[src/rtl/dcsk_frame_modulator.sv]
// DCSK frame modulator for multi-bit signed chaos samples.
// Each accepted message bit produces one frame of SF = 2^sf_log2 samples: a reference half that
// passes the raw chaos samples through, then an information half that replays the stored
// reference, negated (with saturation) when the message bit is 0.
//
// Ports:
//   i_clk, i_arst_n              clock, asynchronous active-low reset
//   i_msg_bit/i_msg_valid        message bit handshake input; o_msg_ready accepts
//   i_sf_log2                    log2 of spreading factor, sampled on message acceptance
//   o_chaos_rd, i_chaos          chaos pull strobe and sample (consumed when strobe is high)
//   o_mod_data, o_mod_valid      registered modulated sample stream
//   o_frame_half, o_frame_start  0 = reference / 1 = information half; first sample of frame
//   o_sf_err                     i_sf_log2 illegal while a message could be accepted
//   o_busy                       a frame is in progress
module dcsk_frame_modulator #(
  parameter int unsigned DATA_W      = 8,
  parameter int unsigned MAX_SF_LOG2 = 5,
  parameter int unsigned SF_W        = $clog2(MAX_SF_LOG2 + 1)
) (
  input  logic                     i_clk,
  input  logic                     i_arst_n,
  input  logic                     i_msg_bit,
  input  logic                     i_msg_valid,
  output logic                     o_msg_ready,
  input  logic [SF_W-1:0]          i_sf_log2,
  output logic                     o_chaos_rd,
  input  logic signed [DATA_W-1:0] i_chaos,
  output logic signed [DATA_W-1:0] o_mod_data,
  output logic                     o_mod_valid,
  output logic                     o_frame_half,
  output logic                     o_frame_start,
  output logic                     o_sf_err,
  output logic                     o_busy
);

  localparam int unsigned CntW  = MAX_SF_LOG2 - 1;
  localparam int unsigned Depth = 1 << CntW;

  localparam logic [SF_W-1:0] SfMin = SF_W'(2);
  localparam logic [SF_W-1:0] SfMax = SF_W'(MAX_SF_LOG2);

  localparam logic signed [DATA_W-1:0] MinVal = {1'b1, {(DATA_W - 1) {1'b0}}};
  localparam logic signed [DATA_W-1:0] MaxVal = {1'b0, {(DATA_W - 1) {1'b1}}};

  typedef enum logic [1:0] {StIdle, StRef, StInfo} state_e;

  state_e                     state_q;
  logic [CntW-1:0]            cnt_q;
  logic [CntW-1:0]            hlast_q;  // half length minus one
  logic                       msg_q;
  logic signed [DATA_W-1:0]   ref_mem_q [Depth];
  logic signed [DATA_W-1:0]   mod_data_q;
  logic                       mod_valid_q;
  logic                       frame_half_q;
  logic                       frame_start_q;

  logic                       sf_ok;
  logic                       last;
  logic                       open;
  logic                       accept;
  logic [CntW-1:0]            hlast_new;
  logic signed [DATA_W-1:0]   ref_sample;
  logic signed [DATA_W-1:0]   info_sample;

  always_comb begin
    sf_ok       = (i_sf_log2 >= SfMin) && (i_sf_log2 <= SfMax);
    last        = (cnt_q == hlast_q);
    // A new message may only be taken while idle or on the final information cycle.
    open        = (state_q == StIdle) || ((state_q == StInfo) && last);
    // Gating with the reset keeps handshake outputs low while reset is held.
    o_msg_ready = i_arst_n & sf_ok & open;
    o_sf_err    = i_arst_n & ~sf_ok & open;
    accept      = i_msg_valid & o_msg_ready;
    // H-1 = 2^(sf_log2-1)-1 as a run of ones; only meaningful when sf_ok.
    hlast_new   = ~({CntW{1'b1}} << (i_sf_log2 - SF_W'(1)));
    ref_sample  = ref_mem_q[cnt_q];
    if (msg_q) begin
      info_sample = ref_sample;
    end else if (ref_sample == MinVal) begin
      info_sample = MaxVal;
    end else begin
      info_sample = -ref_sample;
    end
    o_chaos_rd  = (state_q == StRef);
    o_busy      = (state_q != StIdle);
  end

  always_ff @(posedge i_clk or negedge i_arst_n) begin
    if (!i_arst_n) begin
      state_q       <= StIdle;
      cnt_q         <= '0;
      hlast_q       <= '0;
      msg_q         <= 1'b0;
      for (int i = 0; i < Depth; i++) begin
        ref_mem_q[i] <= '0;
      end
      mod_data_q    <= '0;
      mod_valid_q   <= 1'b0;
      frame_half_q  <= 1'b0;
      frame_start_q <= 1'b0;
    end else begin
      mod_data_q    <= '0;
      mod_valid_q   <= 1'b0;
      frame_half_q  <= 1'b0;
      frame_start_q <= 1'b0;
      case (state_q)
        StIdle: begin
          if (accept) begin
            msg_q   <= i_msg_bit;
            hlast_q <= hlast_new;
            cnt_q   <= '0;
            state_q <= StRef;
          end
        end
        StRef: begin
          ref_mem_q[cnt_q] <= i_chaos;
          mod_data_q       <= i_chaos;
          mod_valid_q      <= 1'b1;
          frame_start_q    <= (cnt_q == '0);
          if (last) begin
            cnt_q   <= '0;
            state_q <= StInfo;
          end else begin
            cnt_q <= cnt_q + 1'b1;
          end
        end
        StInfo: begin
          mod_data_q   <= info_sample;
          mod_valid_q  <= 1'b1;
          frame_half_q <= 1'b1;
          if (last) begin
            cnt_q <= '0;
            if (accept) begin
              msg_q   <= i_msg_bit;
              hlast_q <= hlast_new;
              state_q <= StRef;
            end else begin
              state_q <= StIdle;
            end
          end else begin
            cnt_q <= cnt_q + 1'b1;
          end
        end
        default: state_q <= StIdle;
      endcase
    end
  end

  assign o_mod_data    = mod_data_q;
  assign o_mod_valid   = mod_valid_q;
  assign o_frame_half  = frame_half_q;
  assign o_frame_start = frame_start_q;

endmodule

[config.mk]
export PLATFORM = ihp-sg13g2
export DESIGN_NAME = dcsk_frame_modulator
export DESIGN_NICKNAME = d
export VERILOG_FILES = /design/src/rtl/dcsk_frame_modulator.sv
export SDC_FILE = /design/constraint.sdc
export NUM_CORES = 1
export LEC_CHECK = 0
export BUFFER_PORTS_ARGS = -buffer_cell sg13g2_buf_2
export CAP_MARGIN = 5
export CORE_MARGIN = 22
export CORE_UTILIZATION = 45
export DETAILED_ROUTE_END_ITERATION = 16
export GPL_ROUTABILITY_DRIVEN = 0
export PLACE_DENSITY = 0.73
export SYNTH_ARGS = -nofsm -noshare
export SYNTH_HDL_FRONTEND = slang
export SYNTH_SLANG_ARGS = --single-unit
[constraint.sdc]
create_clock -name i_clk -period 2 [get_ports i_clk]
set_input_delay 0.6 -clock i_clk [delete_from_list [all_inputs] [get_ports i_clk]]
set_output_delay 0.6 -clock i_clk [all_outputs]
set_load 0.02 [all_outputs]
Word-level counts from Yosys, hierarchy flattened. Cells that the tools add are included.

Word-level logic and storage cells: 86. Memories kept: 0. Memory bits (writable): 0. Bits of input ports: 15. Latch bits: 0. Register bits: 150. Output and inout bits: 15. Bits in read-only memories: 0.

Add/sub/neg operators: 3. Multiply operators: 0. Reductions and logical operators: 13. Magnitude comparators: 4. Eq/ne operators: 7. Shift operators: 1. Mux-type cells: 26. Bitwise logic cells: 8. Divide/modulo/power cells: 0.

Operators with widths (count): bitwise mux 128 bit (1); 2-to-1 mux 8 bit (5); binary-select mux 8 bit (select 4 bit) (1); demux 8 bit (select 4 bit) (1); 2-to-1 mux 4 bit (4); case mux 4 bit (2 select lines) (2); case mux 8 bit (2 select lines) (1); == test 8 bit, second input constant (1); negator 8 bit (1); 2-to-1 mux 1 bit (6); 2-to-1 mux 2 bit (3); case mux 2 bit (3 select lines) (1); nonzero test 2 bit (3); bitwise AND 1 bit (5); greater-or-equal comparator 5 bit, second input constant (1); < comparator 5 x 1 -> 1 bit, second input constant (1); NOT 4 -> 5 bit (1); adder 4 x 1 -> 4 bit, second input constant (1); == test 4 bit (1); zero test 4 bit (1); != test 2 bit, second input constant (2); NOT 4 bit (1); AND reduction 2 bit (2); left shift 4 x 3 -> 4 bit, first input constant (1); other kinds (13) (15).

Logic depth before layout (Yosys ltp). Gate-level depths: netlist of the first run.

Depth after elaboration: 8. Mapped depth: 10. Gate-level depth less buffers: 7.

Worst setup path after synthesis of the first run. OpenSTA, ideal clock, no wires.

Path type: input-to-output. Start point: in i_sf_log2[2]. End point: out o_msg_ready. Stages on the path: 3. Buffers on the path: 1. Setup slack: 0.375 ns. Arrival: 1.025 ns. Data required time: 1.400 ns. Cells stage by stage: buf_1 -> xor2_1 -> and2_1.

Longest elaborated chain between the ends: 4. Elaborated cells on any way between the ends: 5. Those cells by class: 2 x order compare; 2 x bitwise; 1 x reduce/logical.

Ends and longest elaborated chain: from (decl) (line 25) `input logic [SF_W-1:0] i_sf_log2,`; greater-or-equal comparator 3 x 2 -> 1 bit / less-or-equal comparator 3 bit (equally long branches) (line 66) `sf_ok = (i_sf_log2 >= SfMin) && (i_sf_log2 <= SfMax);`; logical AND 1 bit (*) (line 66); bitwise AND 1 bit (*) (2 in series) (line 71) `o_msg_ready = i_arst_n & sf_ok & open;`; to (decl) (line 24) `output logic o_msg_ready,`.

Mark *: on every way between the ends. The rest lies on a longest branch, timed or not.

Final worst setup path of the first run.
Start point: reg cnt_q[3]. End point: out o_sf_err.

Longest elaborated chain between the ends: 4.

Ends and longest elaborated chain: from (decl) (line 48) `logic [CntW-1:0] cnt_q;`; from (signal assigned) (line 124) `cnt_q <= cnt_q + 1'b1;`; from (signal assigned) (line 141) `cnt_q <= cnt_q + 1'b1;`; == test 4 bit (line 67) `last = (cnt_q == hlast_q);`; logical AND 1 bit (line 69) `open = (state_q == StIdle) || ((state_q == StInfo) && last);`; logical OR 1 bit (line 69); bitwise AND 1 bit (line 72) `o_sf_err = i_arst_n & ~sf_ok & open;`; to (decl) (line 32) `output logic o_sf_err,`.

No other way between the ends.

==> out/metrics.cfg, run 1 <==
[grt]
grt_antenna_before_repair=0
grt_pass1_vias=5015
grt_max_degree=17
grt_pass1_wl_mm=35.8
overflow=0
grt_use_total_pct=6.91

[floorplanning]
dieWidth_microns=214
dieArea_sq_um=45800
ios=30
start_util_pct=46.1
dieHeight_microns=214
rows=44
taps=0
core_area_sq_um=28300

[setup_path]
critPathRequiredTime_ns=1.40
crit_arrival_ns=1.31
worstSetupStartpointType=flip-flop
reg2reg_depth=9
critPathCaptureType=primary output
crit_path_max_fanout=7
crit_type=flip-flop to primary output

[layout]
nets=652
fillCellCount=1425
regArea_sq_um=7350
drive_gt1_share_pct=15.0
final_area_sq_um=15000
syn_to_final_growth_pct=15.6
multi_input_area_sq_um=5040
antenna_cells=0
final_cells=645

[drt]
drt-initial-drc-count=207
routedWlPerCell_microns=35.6
num_vias=4549
vias_per_cell=7.05
ant_nets=0
wirelength_mm=22.9
dr.pass1.iters=4
drc=0

[sta]
clock.fmax_ghz=0.524
final-hold-violation-count=0
finClkSkew_ns=0.00940
fin_ws_ns=0.0929
tightest_slew_ns=0.322
slew_headroom_pct=87.2
drv_fanout=1
period_share_pct=95.4
setup_violations=0
whs_ns=0.315
period_minus_slack_ns=1.91
drv_slew=0

[clocking]
clock_path_buffers=3
cts_tree=done
htreeDepth=5
cts-root-buf=buf_8
cts.sinks=150
clock_latency_ns=0.37
clkTransAtPathRegs_ns=0.03
cts_buffers=49
hold_buffers=0

[synthesis]
syn_nets=537
synth_cells=522
ys_seq_area_share_pct=56.4
yosysWarnings=1
synth-seq-cells=150
ys.flop_type=dfrbpq_1
avgSynthCellArea_sq_um=24.9
yosysUniqueCellTypes=29
synth_area_sq_um=13000

[power]
ir_worst_vdd_mv=6.26
power_density_nw_per_um2=866
power.leakage_nw=947

[status]
status=finished, violations left
violations=max-fanout violations

[min_path]
hp-class=flip-flop to flip-flop
min_delay_path_depth=1

[flow_run]
maxCapViolCount=0

[place]
placed_area_sq_um=13400
place_ws_ns=0.110
placed_cells=579
dp_hpwl_mm=16.5
port_buffers=29

[power breakdown]
group | internal [mW] | switching (mW) | total [mW]
Sequential | 5.72 | 0.427 | 6.15
Combinational | 1.98 | 1.47 | 3.45
Clock | 2.38 | 1.05 | 3.43
Total | 10.1 | 2.94 | 13.0
[path summary, 6_finish.rpt]
| path | start | end | slack (ns) |
|---|---|---|---|
| hold / removal | ref_mem_q[94] | ref_mem_q[94] | 0.32 |
| max in group asynchronous | i_arst_n | o_mod_data[6] | 0.62 |
| hold reg to reg | ref_mem_q[94] | ref_mem_q[94] | 0.32 |
| setup reg to reg | cnt_q[1] | o_mod_data[0] | 0.18 |
| min in group asynchronous | i_arst_n | ref_mem_q[23] | 0.56 |
| setup / recovery | cnt_q[3] | o_sf_err | 0.09 |
[logic make-up after synthesis]
kind of cell	after synthesis	share of synthesized area [%]
DFF	150	56.4
xor gates and xnor gates	9	1.00
and+or+nand+nor	92	6.16
buffers and inverters	67	4.91
AOI/OAI and AO/OA	38	2.84
muxes	166	28.7
[through the flow]
step	utilization, %	power, mW	setup TNS, ns
global route	53.2	13.5	-0.00800
detailed placement	47.4	9.53	0
finish	53.2	13.0	0
floorplan	-	8.78	0
global placement	47.4	9.42	0
CTS	52.9	13.0	0
[worst max-delay path, stage by stage (launching register included)]
cell and delay [ns]:
dfrbpq_1 0.26, xnor2_1 0.13, nand4_1 0.17, a21oi_2 0.14, nor2b_2 0.14, buf_8 0.09
[layer usage]
layer	vias to the layer above	global-route usage, %	wire length [microns]
Metal1	2262	-	-
Metal2	2220	16.9	12100
Metal4	0	0.0294	308
Metal5	-	0	0
Metal3	67	11.4	10600
[sequential cells by signal, summed over array words and instances, names as in the netlist]
| register | flops |
|---|---|
| ref_mem_q | 128 |
| msg_q | 1 |
| o_mod_valid | 1 |
| o_frame_half | 1 |
| o_frame_start | 1 |
| cnt_q | 4 |
| state_q | 2 |
| o_mod_data | 8 |
| hlast_q | 4 |
[synthesized netlist by cell type, types with 3 or more instances]
cell,number,area [sq um]
dfrbpq_1,150,7350
a21oi_1,7,63.5
o21ai_1,21,191
buf_4,3,43.5
nand2b_1,10,90.7
nor2_1,14,102
xor2_1,3,43.5
nand2_1,22,160
a22oi_1,6,65.1
buf_16,3,136
or2_1,3,27.2
nand3_1,13,118
mux4_1,36,1370
nor3_1,5,45.4
inv_1,12,65.3
a21o_1,4,50.8
nor2b_1,5,45.4
mux2_1,130,2360
buf_2,3,27.2
and2_1,12,109
xnor2_1,6,87.1
buf_1,44,319
[final cells by class]
cell class / instances / share of cell area, %
clock inverter: 10 / 0.362
clock buffer: 49 / 10.0
multi-input combinational: 305 / 33.5
inverter: 12 / 0.434
sequential: 150 / 48.9
timing repair buffer: 119 / 6.84
[what timing repair did]
action | CTS | global route
resized for setup | 1 | 4
endpoints found under the setup margin | 2 | 7
setup buffers | 0 | 7
pin swaps | 2 | 3
[cell usage in the layout, fill, tap and decap left out, types with 3 or more instances in the layout]
cell	count
buf_8	39
mux2_1	130
nor3_1	5
nor2_1	14
a22oi_1	6
xor2_1	3
o21ai_1	21
nor2b_1	4
a21o_1	4
buf_1	76
nand2b_1	10
a21oi_1	6
xnor2_1	6
buf_2	37
nand3_1	13
and2_1	12
or2_1	3
buf_16	16
nand2_1	22
mux4_1	36
dfrbpq_1	149
inv_1	22
Note: power is estimated with default switching activity, not from simulation.
==> run 2: changes to the inputs <==
--- a/config.mk
+++ b/config.mk
@@ -7,11 +7,13 @@
 export LEC_CHECK = 0
 export BUFFER_PORTS_ARGS = -buffer_cell sg13g2_buf_2
 export CAP_MARGIN = 5
+export CELL_PAD_IN_SITES_DETAIL_PLACEMENT = 0
+export CELL_PAD_IN_SITES_GLOBAL_PLACEMENT = 2
 export CORE_MARGIN = 22
 export CORE_UTILIZATION = 45
 export DETAILED_ROUTE_END_ITERATION = 16
 export GPL_ROUTABILITY_DRIVEN = 0
-export PLACE_DENSITY = 0.73
+export PLACE_DENSITY = 0.9
 export SYNTH_ARGS = -nofsm -noshare
 export SYNTH_HDL_FRONTEND = slang
 export SYNTH_SLANG_ARGS = --single-unit
==> run 2 against run 1 <==
  * The flow still finishes with violations (max-fanout violations)
  * Sequential share of layout area rose by 0.071 points
  * Total power fell by 0.31%
  * Final cell count did not move
  * Non-clock buffer count did not move
  * Fmax rose by 0.27%
  * Wire length fell by 1.0%
  * Critical endpoint unchanged
==> out/metrics.cfg, run 2 (synthesized netlist as in run 1, its figures left out) <==
[layout]
final_common_cell=dfrbpq_1
final_area_sq_um=15000  ; -0.12%
syn_to_final_growth_pct=15.4
final_util_pct=53.2  ; -0.064 points
nets=652  ; unchanged
antenna_cells=0  ; unchanged
largest_reg_flops=128  ; unchanged
mostFrequentLayoutCells=148 x dfrbpq_1, 130 x mux2_1, 80 x buf_1
drive_gt1_share_pct=14.4  ; -0.62 points
top_register=ref_mem_q

[clocking]
clock_latency_ns=0.37  ; about the same
clkTransAtPathRegs_ns=0.02  ; about the same
clock_path_buffers=3  ; unchanged
cts_tree=done
cts.sinks=150  ; unchanged
cts-root-buf=buf_8
hold_buffers=0  ; unchanged
cts_buffers=49  ; unchanged
htreeDepth=5  ; unchanged

[power]
power_density_nw_per_um2=864  ; -0.19%
power.leakage_nw=944  ; -0.33%
intPower_mw=10.1  ; about the same
finalPower_mw=13.0  ; -0.31%
pwr-share-comb_pct=26.2  ; -0.3 points
power.share.sequential_pct=47.4  ; +0.2 points
ir_worst_vdd_mv=11.3  ; +80%
clkPwrFrac_pct=26.4  ; about the same
switching_share_pct=22.4  ; -0.22 points
power.switching_mw=2.91  ; -1.3%

[min_path]
whs_endpoint=ref_mem_q[30]
hp-class=flip-flop to flip-flop
min_delay_path_depth=1  ; unchanged
min_from=ref_mem_q[30]

[drt]
wirelength_mm=22.7  ; -1.0%
vias_per_cell=6.98  ; -1.1%
dr.pass1.iters=5  ; +1
wl_metal4_microns=367  ; +19%
ant_nets=0  ; unchanged
drc=0  ; unchanged
routedWlPerCell_microns=35.2  ; -1.0%
wl_metal2_mm=12.3  ; +1.9%
num_vias=4499  ; -1.1%
drt-initial-drc-count=214  ; +3.4%
metal3_length_mm=10.0  ; -5.2%

[sta]
drv_slew=0  ; unchanged
finClkSkew_ns=0.00617  ; -0.00323 ns
tightest_slew_ns=0.334  ; +0.0127 ns
period_minus_slack_ns=1.90  ; -0.00512 ns
drv_fanout=1  ; unchanged
period_share_pct=95.1  ; -0.26 points
fin_ws_ns=0.0980  ; +0.00512 ns
setup_violations=0  ; unchanged
slew_headroom_pct=86.7  ; -0.50 points
clock.fmax_ghz=0.526  ; +0.27%
final-hold-violation-count=0  ; unchanged

[setup_path]
reg2reg_from=cnt_q[0]
worstSetupStartpointType=flip-flop
critPathCaptureType=primary output
reg2reg_depth=9  ; unchanged
slowest_delay_ns=0.22  ; -0.04 ns
r2r-end=o_mod_data[3]
critPathRequiredTime_ns=1.40  ; about the same
crit_path_max_fanout=7  ; unchanged
crit_type=flip-flop to primary output
slowest_stage=dfrbpq_1
path_cells=buf_8 -> xnor2_1 -> nand4_1 -> a21oi_2 -> nor2b_1 -> buf_2
crit_arrival_ns=1.30  ; about the same
rrSetupSlack_ns=0.14  ; -0.04 ns

[status]
violations=max-fanout violations
status=finished, violations left

[floorplanning]
start_util_pct=46.1  ; unchanged
core_area_sq_um=28300  ; unchanged
taps=0  ; unchanged
ios=30  ; unchanged
dieHeight_microns=214  ; unchanged
rows=44  ; unchanged
dieWidth_microns=214  ; unchanged
dieArea_sq_um=45800  ; unchanged

[place]
place_ws_ns=0.00389  ; -0.106 ns
port_buffers=29  ; unchanged
placed_area_sq_um=13400  ; about the same
dp_hpwl_mm=16.7  ; +1.1%

[grt]
overflow=0  ; unchanged
grt_pass1_wl_mm=35.3  ; -1.3%
grt_pass1_vias=4929  ; -1.7%
grt_antenna_before_repair=0  ; unchanged
grt_use_total_pct=6.80  ; -0.12 points
grt_max_degree=17  ; unchanged

[flow_run]
maxCapViolCount=0  ; unchanged

==> run 2: cell types whose count changed in the layout (fill, tap and decap cells not counted) <==
cell,change
buf_1,+4
buf_2,-4
buf_4,+1
buf_8,-1
dfrbpq_1,-1
dfrbpq_2,+1
nor2b_1,+1
nor2b_2,-1
==> run 2: how the worst max path moves through the flow <==
stage | startpoint | endpoint | slack (ns)
floorplan | i_sf_log2[2] | o_msg_ready | 0.38
global placement | i_arst_n | ref_mem_q[98] | 0.10
detailed placement | i_arst_n | ref_mem_q[98] | 0.004
CTS | cnt_q[0] | o_sf_err | 0.02
global route | cnt_q[0] | o_sf_err | -0.004
finish | cnt_q[0] | o_sf_err | 0.1
==> run 2: cell type report <==
cell class | instances | area [sq um]
clock buffer | 49 | 1500
fill | 1448 | 13200
timing repair buffer | 119 | 1010
sequential | 150 | 7350
clock inverter | 10 | 54.4
inverter | 12 | 65.3
multi-input combinational | 305 | 5040
==> run 2: power groups by stage <==
stage | Sequential [mW] | Combinational, mW | Clock, mW
2_1_floorplan | 6.04 | 2.73 | 0
3_3_place_gp | 6.15 | 3.28 | 0
3_5_place_dp | 6.18 | 3.35 | 0
4_1_cts | 6.16 | 3.40 | 3.45
5_1_grt | 6.25 | 3.65 | 3.58
6_report | 6.16 | 3.40 | 3.43
==> run 2: critical path, delay by kind of cell (launching register included) <==
kind	cells	cell delay [ns]
AO/OA/AOI/OAI	1	0.13
XOR/XNOR	1	0.09
buffers and inverters	2	0.23
flip-flops	1	0.22
AND/OR/NAND/NOR	2	0.27
==> run 2: stage by stage <==
| step | TNS [ns] | instances | hold WS [ns] |
|---|---|---|---|
| 3_3_place_gp | 0 | 582 | 0.308 |
| 2_1_floorplan | 0 | 522 | 0.282 |
| 4_1_cts | 0 | 643 | 0.318 |
| 6_report | 0 | 645 | 0.315 |
| 5_1_grt | -0.00424 | 645 | 0.325 |
| 3_5_place_dp | 0 | 582 | 0.309 |
==> run 2: what timing repair did <==
action / in CTS / in global routing
gates resized for setup: 3 / 3
pin swaps: 2 / 2
setup endpoints to repair: 2 / 2
setup buffers: 2 / 2
gates cloned: 0 / 0
==> run 2: routing by layer <==
layer / vias to the layer above / global-route usage, % / part of all wire, %
Metal2: 2182 / 17.2 / 54
Metal4: 2 / 0.157 / 1.6
Metal5: - / 0 / 0.14
Metal3: 54 / 10.6 / 44
Metal1: 2261 / - / -
==> run 3: changes to the inputs <==
--- a/config.mk
+++ b/config.mk
@@ -6,7 +6,6 @@
 export NUM_CORES = 1
 export LEC_CHECK = 0
 export BUFFER_PORTS_ARGS = -buffer_cell sg13g2_buf_2
-export CAP_MARGIN = 5
 export CELL_PAD_IN_SITES_DETAIL_PLACEMENT = 0
 export CELL_PAD_IN_SITES_GLOBAL_PLACEMENT = 2
 export CORE_MARGIN = 22
@@ -14,6 +13,7 @@
 export DETAILED_ROUTE_END_ITERATION = 16
 export GPL_ROUTABILITY_DRIVEN = 0
 export PLACE_DENSITY = 0.9
+export SLEW_MARGIN = 20
 export SYNTH_ARGS = -nofsm -noshare
 export SYNTH_HDL_FRONTEND = slang
 export SYNTH_SLANG_ARGS = --single-unit
==> constraint.sdc (replaced) <==
create_clock -name i_clk -period 2 [get_ports i_clk]
set_input_delay 0.4 -clock i_clk [delete_from_list [all_inputs] [get_ports i_clk]]
set_output_delay 0.4 -clock i_clk [all_outputs]
set_load 0.02 [all_outputs]
==> run 3 against run 2 <==
  * The flow still finishes with violations (max-fanout violations)
  * Clock power barely moved
  * Critical path depth rose by 1
  * Sequential power rose by 0.6%
  * Setup slack improved by 0.0058 ns
  * Combinational power fell by 1%
  * Sequential share of layout area rose by 0.21 points
  * Count of clock-buffer cells in the layout did not move
  * Final cell count fell by 1.1%
  * Largest cell class unchanged
==> out/metrics.cfg, run 3 (synthesized netlist as in run 1, its figures left out) <==
[clocking]
clock_path_buffers=3  ; unchanged
clkTransAtPathRegs_ns=0.02  ; about the same
cts_tree=done
cts.sinks=150  ; unchanged
htreeDepth=5  ; unchanged
clock_latency_ns=0.37  ; about the same
cts-root-buf=buf_8
hold_buffers=0  ; unchanged
cts_buffers=49  ; unchanged

[floorplanning]
dieArea_sq_um=45800  ; unchanged
rows=44  ; unchanged
start_util_pct=46.1  ; unchanged
ios=30  ; unchanged
taps=0  ; unchanged
dieWidth_microns=214  ; unchanged
core_area_sq_um=28300  ; unchanged
dieHeight_microns=214  ; unchanged

[place]
dp_hpwl_mm=16.8  ; +0.98%
port_buffers=29  ; unchanged
placed_area_sq_um=13400  ; -0.38%

[setup_path]
critPathCaptureType=primary output
cp_common_cell=buf_2
worstSetupStartpointType=flip-flop
path_cells=buf_2 -> buf_4 -> xnor2_1 -> nand4_1 -> a21oi_2 -> nor2b_1 -> buf_2
crit_type=flip-flop to primary output
critPathRequiredTime_ns=1.60  ; +0.20 ns
worstPathBufferInverterCount=3  ; +1
slowest_stage=dfrbpq_1
slowest_delay_ns=0.20  ; -0.02 ns
cp_top_family=buffers and inverters
crit_path_max_fanout=8  ; +1
crit_arrival_ns=1.50  ; +0.20 ns

[layout]
nets=645  ; -1.1%
fillCellCount=1433  ; -1.0%
top_register=ref_mem_q
antenna_cells=0  ; unchanged
drive_gt1_share_pct=14.6  ; +0.16 points
largest_reg_flops=128  ; unchanged
final_area_sq_um=15000  ; -0.46%
final_common_cell=dfrbpq_1
mostFrequentLayoutCells=149 x dfrbpq_1, 130 x mux2_1, 72 x buf_1
syn_to_final_growth_pct=14.9

[status]
status=finished, violations left
violations=max-fanout violations

[grt]
grt_use_total_pct=6.98  ; +0.18 points
grt_pass1_wl_mm=35.8  ; +1.3%
grt_max_degree=17  ; unchanged
grt_pass1_vias=4992  ; +1.3%
overflow=0  ; unchanged
grt_antenna_before_repair=0  ; unchanged

[sta]
slew_headroom_pct=86.5  ; -0.17 points
drv_slew=0  ; unchanged
setup_violations=0  ; unchanged
rsz0062_at_grt=false
clock.fmax_ghz=0.527  ; +0.31%
final-hold-violation-count=0  ; unchanged
tightest_slew_ns=0.339  ; +0.00437 ns
finClkSkew_ns=0.00769  ; +0.00152 ns
tns_ns=0  ; unchanged
period_share_pct=94.8  ; -0.29 points
period_minus_slack_ns=1.90  ; -0.00583 ns
drv_fanout=1  ; unchanged

[drt]
vias_per_cell=7.06  ; +1.2%
drc=0  ; unchanged
ant_nets=0  ; unchanged
routedWlPerCell_microns=36.3  ; +3.1%
drt-initial-drc-count=174  ; -19%
wirelength_mm=23.2  ; +2.0%
num_vias=4503  ; +0.089%
wl_metal4_microns=184  ; -50%
wl_metal2_mm=12.2  ; -0.84%
metal3_length_mm=10.8  ; +7.5%
dr.pass1.iters=4  ; -1

[power]
power.leakage_nw=953  ; +0.97%
ir_worst_vdd_mv=14.8  ; +31%
power_density_nw_per_um2=868  ; +0.44%

[flow_run]
maxCapViolCount=0  ; unchanged

[min_path]
hp-class=primary input to flip-flop

## run 3: changes by cell type in the layout (fill, tap and decap cells not counted), sizes merged
cell  before  now
buf      168  161
## run 3: path summary, 6_finish.rpt
path	start	endpoint	slack (ns)	cells after the start
hold / removal	i_msg_bit	msg_q	0.23	2
setup / recovery	cnt_q[1]	o_sf_err	0.10	7
min in group asynchronous	i_arst_n	ref_mem_q[9]	0.47	2
hold reg to reg	ref_mem_q[116]	ref_mem_q[116]	0.32	1
setup reg to reg	cnt_q[1]	o_mod_data[3]	0.16	9
max in group asynchronous	i_arst_n	o_frame_half	0.90	4
## run 3: cell type report
class | instances | area (sq um) | area share [%]
flip-flops and latches | 150 | 7350 | 49.1
multi-input cells | 305 | 5040 | 33.7
clock buffers | 49 | 1500 | 10.1
repair buffers | 112 | 945 | 6.32
inverters | 12 | 65.3 | 0.437
clock inverters | 10 | 54.4 | 0.364
## run 3: metrics by stage
stage          hold WS, ns  utilization, %  power, mW  setup WS [ns]  std cells
6_report             0.228            52.9       13.0          0.104        638
5_1_grt              0.200            52.9       13.5        0.00385        638
4_1_cts              0.214            52.9       13.0        0.00412        637
3_5_place_dp         0.310            47.3       9.51          0.154        578
3_3_place_gp         0.308            47.3       9.43          0.223        578
2_1_floorplan        0.282               -       8.78          0.491        522
## run 3: what timing repair did
item | CTS | global route
setup endpoints to repair | 2 | 4
resized for setup | 5 | 3
pin swaps | 0 | 2
setup buffers | 0 | 1
## run 3: metal layers
layer,part of all wire [%],GRT usage (%)
Metal5,0.11,0
Metal4,0.79,0
Metal3,47,11.7
Metal2,53,16.7
## run 3: report_power, final
part | internal [mW] | switching [mW]
logic | 1.94 | 1.41
clock network | 2.38 | 1.05
registers | 5.72 | 0.478
total | 10.0 | 2.94
